**src/rtl/ddd_rat_seq.sv**
```systemverilog
// Delay-chip programming sequencer: shadows VME settings, applies them on a start
// trigger, handshakes with the programmer and retries or halts on verify failure.
module ddd_rat_seq (
  input  logic        clock,
  input  logic        global_reset,
  input  logic        wr_en,
  input  logic [19:0] wr_data,
  input  logic        cmd_go,
  input  logic        auto_en,
  input  logic [2:0]  retry_max,
  input  logic        ddd_busy,
  input  logic        ddd_verify_ok,
  output logic        ddd_start,
  output logic [3:0]  oe,
  output logic [3:0]  delay_ch0,
  output logic [3:0]  delay_ch1,
  output logic [3:0]  delay_ch2,
  output logic [3:0]  delay_ch3,
  output logic        done,
  output logic        fail,
  output logic        timeout,
  output logic [2:0]  retry_cnt,
  output logic        pending
);

  localparam logic [2:0] IDLE   = 3'd0;
  localparam logic [2:0] REQ    = 3'd1;
  localparam logic [2:0] RUN    = 3'd2;
  localparam logic [2:0] SETTLE = 3'd3;
  localparam logic [2:0] CHECK  = 3'd4;
  localparam logic [2:0] HALT   = 3'd5;

  localparam logic [9:0] WDOG_MAX  = 10'd1023;
  localparam logic [2:0] RETRY_SAT = 3'd7;

  logic [2:0]  state;
  logic [2:0]  state_nxt;
  logic [19:0] shadow;
  logic [19:0] load_data;
  logic [9:0]  wdog;
  logic        settle_cnt;
  logic        trigger;
  logic        wdog_expired;
  logic        in_handshake;
  logic        retry_ok;

  assign trigger      = cmd_go | (auto_en & pending);
  // A write coinciding with the trigger must be the one that gets applied.
  assign load_data    = wr_en ? wr_data : shadow;
  assign wdog_expired = (wdog == WDOG_MAX);
  assign in_handshake = (state == REQ) || (state == RUN);
  assign retry_ok     = (retry_cnt < retry_max);

  always_comb begin
    state_nxt = state;
    case (state)
      IDLE:    if (trigger) state_nxt = REQ;
      REQ: begin
        if (wdog_expired)  state_nxt = HALT;
        else if (ddd_busy) state_nxt = RUN;
      end
      RUN: begin
        if (wdog_expired)   state_nxt = HALT;
        else if (!ddd_busy) state_nxt = SETTLE;
      end
      SETTLE:  if (settle_cnt) state_nxt = CHECK;
      CHECK: begin
        if (ddd_verify_ok) state_nxt = IDLE;
        else if (retry_ok) state_nxt = REQ;
        else               state_nxt = HALT;
      end
      HALT:    if (cmd_go) state_nxt = IDLE;
      default: state_nxt = IDLE;
    endcase
  end

  always_ff @(posedge clock) begin
    if (global_reset) begin
      state      <= IDLE;
      ddd_start  <= 1'b0;
      settle_cnt <= 1'b0;
    end else begin
      state      <= state_nxt;
      ddd_start  <= (state_nxt == REQ);
      settle_cnt <= (state == SETTLE) ? ~settle_cnt : 1'b0;
    end
  end

  // The pending clear on a trigger is placed after the write so it wins.
  always_ff @(posedge clock) begin
    if (global_reset) begin
      shadow    <= 20'd0;
      pending   <= 1'b0;
      oe        <= 4'd0;
      delay_ch3 <= 4'd0;
      delay_ch2 <= 4'd0;
      delay_ch1 <= 4'd0;
      delay_ch0 <= 4'd0;
    end else begin
      if (wr_en) begin
        shadow  <= wr_data;
        pending <= 1'b1;
      end
      if (state == IDLE && trigger) begin
        oe        <= load_data[19:16];
        delay_ch3 <= load_data[15:12];
        delay_ch2 <= load_data[11:8];
        delay_ch1 <= load_data[7:4];
        delay_ch0 <= load_data[3:0];
        pending   <= 1'b0;
      end
    end
  end

  always_ff @(posedge clock) begin
    if (global_reset) begin
      wdog <= 10'd0;
    end else if (state == IDLE && trigger) begin
      wdog <= 10'd0;
    end else if (state == CHECK && !ddd_verify_ok && retry_ok) begin
      wdog <= 10'd0;
    end else if (in_handshake && !wdog_expired) begin
      if (state == REQ && ddd_busy) wdog <= 10'd0;
      else                          wdog <= wdog + 10'd1;
    end
  end

  // done and fail are set on exclusive paths and both cleared at sequence start.
  always_ff @(posedge clock) begin
    if (global_reset) begin
      done      <= 1'b0;
      fail      <= 1'b0;
      timeout   <= 1'b0;
      retry_cnt <= 3'd0;
    end else begin
      case (state)
        IDLE: begin
          if (trigger) begin
            done      <= 1'b0;
            fail      <= 1'b0;
            timeout   <= 1'b0;
            retry_cnt <= 3'd0;
          end
        end
        REQ, RUN: begin
          if (wdog_expired) begin
            timeout <= 1'b1;
            fail    <= 1'b1;
            done    <= 1'b0;
          end
        end
        CHECK: begin
          if (ddd_verify_ok) begin
            done <= 1'b1;
            fail <= 1'b0;
          end else if (retry_ok) begin
            if (retry_cnt != RETRY_SAT) retry_cnt <= retry_cnt + 3'd1;
          end else begin
            fail <= 1'b1;
            done <= 1'b0;
          end
        end
        default: ;
      endcase
    end
  end

endmodule

```
**config.mk**
```make
export PLATFORM = asap7
export DESIGN_NAME = ddd_rat_seq
export DESIGN_NICKNAME = d
export VERILOG_FILES = /design/src/rtl/ddd_rat_seq.sv
export SDC_FILE = /design/constraint.sdc
export NUM_CORES = 1
export LEC_CHECK = 0
export ABC_AREA = 1
export BUFFER_PORTS_ARGS = -buffer_cell BUFx2_ASAP7_75t_R
export CAP_MARGIN = 0
export CORE_MARGIN = 1.2
export CORE_UTILIZATION = 37
export CORNER = TC
export CTS_BUF_LIST = BUFx16f_ASAP7_75t_R
export CTS_CLUSTER_DIAMETER = 25
export DETAILED_ROUTE_END_ITERATION = 16
export GPL_TIMING_DRIVEN = 0
export PLACE_DENSITY = 0.62
export SETUP_SLACK_MARGIN = 5.0
export SLEW_MARGIN = 20
export SYNTH_ARGS = -nofsm -noshare
export SYNTH_HDL_FRONTEND = slang
export SYNTH_SLANG_ARGS = --single-unit
export TNS_END_PERCENT = 100
```
**constraint.sdc**
```tcl
# times in ps, capacitances in fF
create_clock -name clock -period 335 [get_ports clock]
set_input_delay 33.5 -clock clock [delete_from_list [all_inputs] [get_ports clock]]
set_output_delay 33.5 -clock clock [all_outputs]
set_load 5 [all_outputs]
```
==> results.md, run 1 <==
* Run status: finished clean
* Clock sink total at 62
* Global-route wire length before repair at 1290 um
* Max Cap Viol at 0
* Leak at 45.5 nW
* Hold Crit Depth at 3
* Critical path launch point type: flip-flop
* CTS tree: built
* Register area share after synthesis at 41.8%
* Clock Tree Buf Depth at 2
* Share of cells above drive strength 1 at 31.5%
* Largest net degree at the start of global routing at 11
* DRC Markers at 0
* Worst path depth at 8
* Post-CTS Resized at 0
* Initial DRC Count at 39
* Synthesized area at 43.2 um^2
* Antenna cells at 0
* HP Start: wr_en
* Clk Latency, worst-skew pair at 48 ps
* Fin Setup TNS at 0 ps
* Reg2reg start: state[0]$_SDFF_PP0_
* Die ar. at 174 um^2
* Drt pass-1 iters at 3
* Tcrit/Tclk final at 80.6%
* Drt wl/cell at 1.52 um
* Setup violators final at 0
* Crit-path max cell delay at 73 ps
* Hold Crit Class: input port to flip-flop
* Worst Tran Pin Value at 62.4 ps
* Postcts setup bufs at 0
* Pwr/cell area at 12,600 mW/mm^2
* Crit. End Element: flip-flop
* Number of global-route vias before repair at 2,882
* Final Hold Viols at 0
* Final Instance Area at 53.1 um^2
* Net Count, Synth at 381
* Placed inst area at 49.6 um^2
* Warnings, synthesis at 1
* Crit-path cells: NAND2x2, NOR2x2, NAND2x2, INVx2, NAND2x2, NAND2x2, NOR2x2, AND2x2
* IO Pins at 58
* Final ANT Viol Nets at 0
* Quantity of I/O buffers inserted on ports at 56
* R2R cell count at 8
* Fin nets at 448
* Initial Util at 38.2%
* Crit path arrival time at 302 ps
* Synth Instances at 351
* CP Buf/Inv Count at 1
* Detailed placement HPWL at 578 um
* RD Place Congestion at 0.518
* Root Driver: BUFx16f
* Core area at 113 um^2
* Htree depth at 3
* Final Slew Violations at 0
* Layout Skew at 3.58 ps
* Setup CP Type: flip-flop to flip-flop
* CP top delay family: simple AND/OR/NAND/NOR gates
* Area grow syn2layout at 22.8%
* Post-layout minimum cycle time at 270 ps
* RSZ-0062 raised after global routing: no
* Avg Cell Area, Syn at 0.123 um^2
* CP max FO at 7
* Post-synth cell types at 25
* Row count at 39
* CTS buffer count at 9
* Overflow after GRT at 0
* Worst-path clk slew at 10 ps
* Vias at 2,759
* Slowest-stage cell, CP: DFFHQNx1
* Post-synthesis register bit count at 62
* Worst R2R Setup Slack at 65 ps
* Required time of the critical path at 367 ps
* Die width at 13.2 um
* CP most frequent cell: NAND2x2
* Die Ht at 13.2 um
* GRT Util Overall at 5.66%
* Routed WL at 758 um
* CTS Hold Bufs at 0
* Hold Path End: shadow[12]$_SDFF_PP0_
* Critical R2R Capture: wdog[0]$_SDFFE_PP0P_
* Rel. slew slack at 80.5%
* Worst IR drop on VDD at 3.89 mV
* Fmax at 3700 MHz
* Vias per cell at 5.52
## synthesized netlist by cell type
library cell / n / area [um^2]
NAND3x1: 6 / 0.962
XNOR2x2: 1 / 0.160
INVx1: 74 / 3.24
AND2x4: 2 / 0.292
NAND2x1: 44 / 3.85
AND2x2: 4 / 0.350
OR2x2: 1 / 0.0875
DFFHQNx1: 62 / 18.1
NOR2x1: 24 / 2.10
NAND2x2: 5 / 0.729
AOI21x1: 34 / 3.97
NOR2x2: 2 / 0.292
BUFx2: 11 / 0.802
BUFx3: 1 / 0.0875
AND3x1: 4 / 0.350
INVx4: 2 / 0.175
OAI22x1: 2 / 0.292
XOR2x2: 7 / 1.12
OA21x2: 24 / 2.45
AO21x1: 25 / 2.19
AOI22x1: 1 / 0.146
OR3x1: 4 / 0.350
BUFx4f: 1 / 0.117
OAI21x1: 8 / 0.933
INVx2: 2 / 0.117
## layer usage
metal | vias up | track usage (%) | share of wire, % | wire [um]
M7 | - | 0 | 0 | 0
M2 | 1416 | 11.5 | 41 | 307
M4 | 41 | 3.02 | 7.7 | 58
M6 | 0 | 0 | 0 | 0
M1 | 1209 | - | - | -
M3 | 93 | 10.7 | 47 | 353
M5 | 0 | 2.65 | 5.1 | 39
## cell families after synthesis
kind of cell,after synthesis,synth area share [%]
AO/OA/AOI/OAI,94,23.1
XOR/XNOR,8,2.97
buffers and inverters,91,10.5
flip-flops,62,41.8
AND/OR/NAND/NOR,96,21.7
## report_power, final
| group | leakage (nW) | total (mW) | switching (mW) | internal (mW) |
|---|---|---|---|---|
| Sequential | 14.0 | 0.254 | 0.0107 | 0.243 |
| Combinational | 26.1 | 0.103 | 0.0616 | 0.0417 |
| Clock | 5.40 | 0.310 | 0.102 | 0.208 |
## worst register-to-register path: stages (launching register included)
cell,delay [ps]
DFFHQNx1,73
NAND2x2,30
NOR2x2,24
NAND2x2,23
INVx2,12
NAND2x2,18
NAND2x2,26
NOR2x2,26
AND2x2,25
## area by class of cell
cell class	count	area [um^2]
fill	600	60.1
multi-input combinational	198	20.6
sequential	62	18.1
timing repair buffer	56	4.08
inverter	78	3.53
clock buffer	10	3.21
tap	78	2.27
buffer	13	1.01
clock inverter	5	0.306
## metrics by stage
step	util (%)	power (mW)	instances	setup WS [ps]	hold WS [ps]
6_report	46.9	0.667	500	65.1	19.0
5_1_grt	46.9	0.684	500	57.1	19.8
4_1_cts	46.9	0.671	500	64.6	18.9
3_5_place_dp	43.8	0.363	485	62.0	50.4
3_3_place_gp	43.8	0.362	485	63.7	50.1
2_1_floorplan	-	0.337	351	81.5	46.0
## flip-flops by register name, summed over array words and instances (netlist names), 3 cells and up
register   count
delay_ch2      4
wdog          10
oe             4
retry_cnt      3
shadow        20
delay_ch1      4
state          3
delay_ch3      4
delay_ch0      4
## worst max path at each step
stage,startpoint,end,slack [ps]
floorplan,state[1]$_SDFF_PP0_,wdog[0]$_SDFFE_PP0P_,82
global placement,state[0]$_SDFF_PP0_,wdog[6]$_SDFFE_PP0P_,64
detailed placement,state[0]$_SDFF_PP0_,wdog[7]$_SDFFE_PP0P_,62
CTS,state[0]$_SDFF_PP0_,wdog[0]$_SDFFE_PP0P_,65
global route,state[0]$_SDFF_PP0_,wdog[0]$_SDFFE_PP0P_,57
finish,state[0]$_SDFF_PP0_,wdog[0]$_SDFFE_PP0P_,65
## cell usage in the layout, fill, tap and decap left out, drive strengths merged
master / count
AND2: 6
AND3: 4
AO21: 25
AOI21: 34
AOI22: 1
BUF: 79
DFFHQN: 62
INV: 83
NAND2: 49
NAND3: 6
NOR2: 26
OA21: 24
OAI21: 8
OAI22: 2
OR2: 1
OR3: 4
XNOR2: 1
XOR2: 7
Power figures use the tool's default switching activity.
==> run 2: changes to the inputs <==
--- a/config.mk
+++ b/config.mk
@@ -15,7 +15,7 @@
 export CTS_CLUSTER_DIAMETER = 25
 export DETAILED_ROUTE_END_ITERATION = 16
 export GPL_TIMING_DRIVEN = 0
-export PLACE_DENSITY = 0.62
+export PLACE_DENSITY = 0.64
 export SETUP_SLACK_MARGIN = 5.0
 export SLEW_MARGIN = 20
 export SYNTH_ARGS = -nofsm -noshare
==> constraint.sdc (replaced) <==
# times in ps, capacitances in fF
create_clock -name clock -period 240 [get_ports clock]
set_input_delay 24 -clock clock [delete_from_list [all_inputs] [get_ports clock]]
set_output_delay 24 -clock clock [all_outputs]
set_load 5 [all_outputs]
==> run 2 against run 1 <==
Effect of this change:
- the run now ends with setup timing unresolved
- critical path depth grew 1
- clock skew decreased by 0.31 ps
- count of clock-buffer cells in the layout did not move
- fmax is 10% higher
- design area rose by 8.2%
- critical endpoint is now delay_ch1[0]$_SDFFE_PP0P_
==> results.md, run 2 (same netlist as run 1, synthesis figures left out) <==
* Max Cap Viol at 0
* Pwr/cell area at 17,000 mW/mm^2
* Largest net degree at the start of global routing at 13
* Run status: finished, violations left
* Fin nets at 474
* Final hold slack at 11.0 ps
* Quantity of I/O buffers inserted on ports at 56
* Largest Register: shadow
* M4 wire length at 58 um
* Top flop regs: shadow: 20 flops, wdog: 10 flops
* Number of flip-flops in the largest register at 20
* Setup violators final at 20
* CTS Hold Bufs at 0
* Htree depth at 3
* Row count at 39
* Critical path launch point type: flip-flop
* R2R cell count at 9
* Crit path from: state[1]$_SDFF_PP0_
* Routed WL at 806 um
* Tcrit/Tclk final at 102%
* Drt pass-1 iters at 2
* CP top delay family: buffers and inverters
* Final Hold Viols at 0
* Initial DRC Count at 31
* IO Pins at 58
* Clock sink total at 62
* Number of global-route vias before repair at 2,991
* Fin Setup TNS at -55.1 ps
* Overflow after GRT at 0
* Hold Path End: shadow[12]$_SDFF_PP0_
* Commonest non-fill, non-tap cell in the layout: INVx1
* Share of cells above drive strength 1 at 41.0%
* CP max FO at 10
* DRC Markers at 0
* Slowest-stage cell, CP: DFFHQNx1
* Die width at 13.2 um
* Root Driver: BUFx16f
* CP Buf/Inv Count at 4
* Hold Crit Depth at 3
* M2 wire length at 304 um
* Vias per cell at 5.60
* RD Place Congestion at 0.532
* Worst IR drop on VDD at 7.96 mV
* Die ar. at 174 um^2
* Area of the multi-input gates at 21.7 um^2
* Setup CP Type: flip-flop to flip-flop
* CTS tree: built
* Leak at 52.4 nW
* Filler cells at 581
* Layout Skew at 3.27 ps
* Post-route setup slack at -5.17 ps
* Critical R2R Capture: delay_ch1[0]$_SDFFE_PP0P_
* Clk Latency, worst-skew pair at 46 ps
* Worst-path clk slew at 10 ps
* Detailed placement HPWL at 573 um
* RSZ-0062 raised after global routing: yes
* Required time of the critical path at 274 ps
* Crit-path cells: BUFx3, NAND2x2, NOR2x1, NAND2x2, BUFx6f, BUFx3, BUFx12f, NAND2x2, OA21x2
* Worst Tran Pin Value at 62.1 ps
* WL M3 at 405 um
* CTS buffer count at 9
* Final Slew Violations at 0
* Fmax at 4080 MHz
* Violated checks: setup timing
* Clock Tree Buf Depth at 2
* Initial Util at 38.2%
* Most frequent cells in the layout: INVx1, BUFx2, DFFHQNx1
* Post-Place Worst Slack at -29.8 ps
* Final ANT Viol Nets at 0
* Area grow syn2layout at 32.8%
* HP Start: wr_en
* Hold Crit Class: input port to flip-flop
* Drt wl/cell at 1.53 um
* Antenna cells at 0
* Crit. End Element: flip-flop
* GRT Util Overall at 5.84%
* Core area at 113 um^2
* Global-route wire length before repair at 1320 um
* Rel. slew slack at 80.6%
* Worst R2R Setup Slack at -5 ps
* Crit-path max cell delay at 57 ps
* CP most frequent cell: NAND2x2
* Post-layout minimum cycle time at 245 ps
* Vias at 2,950
* Die Ht at 13.2 um
* Reg2reg start: state[1]$_SDFF_PP0_
* Storage element area at 18.1 um^2
* Crit path arrival time at 279 ps
==> run 2: changes by cell type in the layout (fill, tap and decap cells not counted), moves of 2 or more <==
| cell | before | now |
|---|---|---|
| BUFx12f | 0 | 2 |
| BUFx2 | 67 | 64 |
| BUFx3 | 1 | 24 |
| BUFx6f | 0 | 5 |
| DFFHQNx1 | 62 | 60 |
| DFFHQNx2 | 0 | 2 |
| INVx1 | 75 | 71 |
| INVx2 | 4 | 7 |
| INVx5 | 0 | 2 |
| NAND2x1 | 44 | 31 |
| NAND2x2 | 5 | 18 |
| NOR2x1 | 24 | 20 |
| NOR2x2 | 2 | 6 |
==> run 2: layout make-up <==
type / count / area share, %
Clock buffer: 10 / 5.59
Sequential cell: 62 / 31.5
Clock inverter: 6 / 0.889
Tap cell: 78 / 3.96
Timing Repair Buffer: 82 / 11.4
Inverter: 78 / 6.22
Multi-Input combinational cell: 198 / 37.9
Buffer: 13 / 2.59
==> run 2: through the flow <==
stage               power, mW  area (um^2)  std cells  util [%]
floorplan               0.471         43.3        351         -
global placement        0.506         49.7        485      43.9
detailed placement      0.507         49.7        485      43.9
CTS                     0.968         55.6        518      49.1
global route             1.00         57.4        527      50.8
finish                  0.978         57.4        527      50.8
==> run 2: timing repair <==
| item | in CTS | in global routing |
|---|---|---|
| gates cloned | 0 | 0 |
| resized for setup | 14 | 19 |
| setup buffers | 17 | 9 |
| endpoints found under the setup margin | 38 | 36 |
| pin swaps | 10 | 9 |
==> run 2: power by group <==
group / internal, mW / switching, mW
sequential: 0.339 / 0.0167
clock: 0.297 / 0.156
combinational: 0.0756 / 0.0936
total: 0.711 / 0.267
==> run 2: worst max-delay path by stage <==
stage,cells after the start,to
2_1_floorplan,7,wdog[0]$_SDFFE_PP0P_
3_3_place_gp,8,wdog[6]$_SDFFE_PP0P_
3_5_place_dp,8,ddd_start$_SDFF_PP0_
4_1_cts,8,wdog[6]$_SDFFE_PP0P_
5_1_grt,10,wdog[6]$_SDFFE_PP0P_
6_report,9,delay_ch1[0]$_SDFFE_PP0P_
==> run 2: metal layers <==
metal	track usage, %	up-vias	share of wire [%]
M3	12.1	113	50
M5	2.63	0	4.6
M2	10.9	1536	38
M4	2.91	40	7.2
M1	-	1261	-
M7	0	-	0
M6	0	0	0
==> run 2: worst min-delay path, cell delays in order <==
cell and delay [ps]:
BUFx2 16, AO21x1 19, AOI21x1 9
==> run 3: changes to the inputs <==
--- a/config.mk
+++ b/config.mk
@@ -5,7 +5,6 @@
 export SDC_FILE = /design/constraint.sdc
 export NUM_CORES = 1
 export LEC_CHECK = 0
-export ABC_AREA = 1
 export BUFFER_PORTS_ARGS = -buffer_cell BUFx2_ASAP7_75t_R
 export CAP_MARGIN = 0
 export CORE_MARGIN = 1.2
@@ -15,8 +14,9 @@
 export CTS_CLUSTER_DIAMETER = 25
 export DETAILED_ROUTE_END_ITERATION = 16
 export GPL_TIMING_DRIVEN = 0
-export PLACE_DENSITY = 0.64
+export PLACE_DENSITY = 0.65
 export SETUP_SLACK_MARGIN = 5.0
+export SKIP_LAST_GASP = 1
 export SLEW_MARGIN = 20
 export SYNTH_ARGS = -nofsm -noshare
 export SYNTH_HDL_FRONTEND = slang
==> run 3 against run 2 <==
Effect of this change:
- the run still ends with setup timing unresolved
- utilization fell by 1.3 points
- clock power fell by 5.3%
- critical path depth fell by 4
- count of clock-buffer cells in the layout did not move
- global-route usage barely moved
- sequential share of layout area rose by 2.8 points
- sequential power fell by 1%
- setup slack got worse by 26 ps
- synthesized cell count fell by 13%
- fmax fell by 9.6%
- total power fell by 2.0%
- wire length fell by 1.1%
- critical endpoint is now ddd_start$_SDFF_PP0_
- largest cell class is now registers
- largest power group unchanged
==> results.md, run 3 <==
* IO Pins at 58
* Antenna cells at 0
* Row count at 38
* CTS buffer count at 9
* Register area share after synthesis at 45.1%
* Top cells by count, synth: DFFHQNx1, INVx1, BUFx2, AO21x1, OA211x2
* Area grow syn2layout at 31.1%
* Global-route wire length before repair at 1240 um
* Post-layout minimum cycle time at 271 ps
* Reg2reg start: wdog[6]$_SDFFE_PP0P_
* Worst Tran Pin Value at 67.0 ps
* CTS tree: built
* Die Ht at 12.8 um
* Share of cells above drive strength 1 at 50.4%
* DRC Markers at 0
* WL M3 at 372 um
* Drt pass-1 iters at 2
* Most area-consuming cells after synthesis: DFFHQNx1, OA211x2, BUFx2
* Largest net degree at the start of global routing at 11
* Die ar. at 164 um^2
* Htree depth at 3
* Vias at 2,899
* RSZ-0062 raised after global routing: yes
* Initial Util at 37.7%
* Commonest non-fill, non-tap cell in the layout: BUFx2
* Setup CP Type: flip-flop to flip-flop
* Worst R2R Setup Slack at -31 ps
* Quantity of I/O buffers inserted on ports at 56
* Final Hold Viols at 0
* Detailed placement HPWL at 555 um
* Drt wl/cell at 1.67 um
* Hold Crit Class: input port to flip-flop
* Final ANT Viol Nets at 0
* Avg Cell Area, Syn at 0.131 um^2
* Synth Instances at 307
* Core Util, Final at 49.5%
* Final Instance Area at 52.6 um^2
* Crit-path cells: OR4x1, OR4x2, AO21x1, NAND3x1, AND5x2
* Required time of the critical path at 271 ps
* Critical R2R Capture: ddd_start$_SDFF_PP0_
* Post-synth ARST share at 0%
* Placed inst area at 46.5 um^2
* Clock Tree Buf Depth at 2
* Crit path from: wdog[6]$_SDFFE_PP0P_
* Top flop regs: shadow: 20 flops, wdog: 10 flops
* Clk Latency, worst-skew pair at 46 ps
* M2 wire length at 343 um
* Net Count, Synth at 337
* M4 wire length at 49 um
* Setup violators final at 15
* Run status: finished, violations left
* Crit path arrival time at 302 ps
* Hold Path End: pending$_SDFFE_PP0P_
* Worst-path clk slew at 9 ps
* HP Start: wr_en
* Overflow after GRT at 0
* Max Cap Viol at 0
* Largest Register: shadow
* Pwr/cell area at 18,200 mW/mm^2
* Vias per cell at 6.08
* Layout Skew at 3.31 ps
* Placed insts at 439
* Post-synth cell types at 34
* Leading area contributor after synthesis: DFFHQNx1
* Post-route setup slack at -31.1 ps
* Fmax at 3690 MHz
* Crit. End Element: flip-flop
* Rel. slew slack at 79.1%
* Final Non-Filler Cells at 477
* GRT Util Overall at 5.89%
* Most frequent cells in the layout: BUFx2, DFFHQNx1, INVx1
* Die width at 12.8 um
* Filler cells at 561
* Clock sink total at 62
* Number of flip-flops in the largest register at 20
* Warnings, synthesis at 1
* Worst IR drop on VDD at 10.0 mV
* Critical path launch point type: flip-flop
* Post-synthesis register bit count at 62
* Yosys top cell area share at 45.1%
* Leak at 49.9 nW
* Tcrit/Tclk final at 113%
* Hold Crit Depth at 2
* Initial DRC Count at 63
* Routed WL at 797 um
* R2R cell count at 5
* Fin nets at 427
* Crit-path max cell delay at 62 ps
* Final Slew Violations at 0
* CP max FO at 6
* Top-count cell post-synth: DFFHQNx1
* Violated checks: setup timing
* Root Driver: BUFx16f
* Final hold slack at 6.32 ps
* Core area at 106 um^2
* Main synth FF type: DFFHQNx1
* RD Place Congestion at 0.528
* Slowest-stage cell, CP: OR4x2
* Synthesized area at 40.1 um^2
* Number of global-route vias before repair at 2,752
run 3: changes by cell type after synthesis, sizes merged, moves of 4 or more:
cell and delta:
INV -34, AOI21 -30, OA211 +25, NAND2 -24, BUF +23, NOR2 -20
OAI21 -6, NAND3 -5, OR4 +5, AND2 +4, OR3 +4, XOR2 -4
run 3: stage by stage:
step	setup WS [ps]	power, mW	TNS (ps)
after floorplan	-32.5	0.488	-249
after global placement	-49.2	0.527	-782
after detailed placement	-49.0	0.527	-795
after CTS	-37.7	0.958	-414
after global routing	-37.6	0.981	-470
final	-31.1	0.958	-377
run 3: power by group:
group | switching (mW) | total [mW] | internal, mW
Combinational | 0.0944 | 0.178 | 0.0836
Clock | 0.139 | 0.429 | 0.290
Sequential | 0.00777 | 0.351 | 0.343
Total | 0.242 | 0.958 | 0.716
run 3: repair_timing:
item | 4_1_cts | 5_1_grt
setup endpoints to repair | 37 | 39
resized for setup | 4 | 10
setup buffers | 12 | 9
hold buffers | 1 | 0
endpoints found under the hold margin | 1 | 0
pin swaps | 13 | 10
gates cloned | 1 | 0
run 3: area by class of cell:
class	instances	area [um^2]	area share, %
Buffer	36	3.00	5.71
Clock inverter	5	0.292	0.554
Tap cell	76	2.22	4.21
Inverter	44	1.92	3.66
Timing Repair Buffer	78	6.05	11.5
Sequential cell	62	18.1	34.4
Clock buffer	10	3.21	6.10
Multi-Input combinational cell	166	17.8	33.9
run 3: worst max-delay path by stage:
stage | end | slack (ps)
floorplan | wdog[8]$_SDFFE_PP0P_ | -32
global placement | wdog[3]$_SDFFE_PP0P_ | -49
detailed placement | wdog[5]$_SDFFE_PP0P_ | -49
CTS | ddd_start$_SDFF_PP0_ | -38
global route | wdog[4]$_SDFFE_PP0P_ | -38
finish | ddd_start$_SDFF_PP0_ | -31
run 3: kinds of logic after synthesis:
| kind of cell | synth area share [%] |
|---|---|
| compound gates | 23.4 |
| xor+xnor | 2.83 |
| buf+inv | 11.7 |
| flops | 45.1 |
| simple gates | 17.0 |
run 3: per-layer routing:
metal  vias up  GRT usage (%)  share of wire, %
M2        1532           13.5                43
M5           0           2.44               4.0
M7           -              0                 0
M3         136           11.2                47
M1        1189              -                 -
M6           0              0                 0
M4          42           1.69               6.1
run 3: worst max-delay path: cells and delay by family, from the launching register on:
family / cells / cell delay, ps
AND/OR/NAND/NOR: 4 / 165
AO/OA/AOI/OAI: 1 / 32
flip-flops: 1 / 57
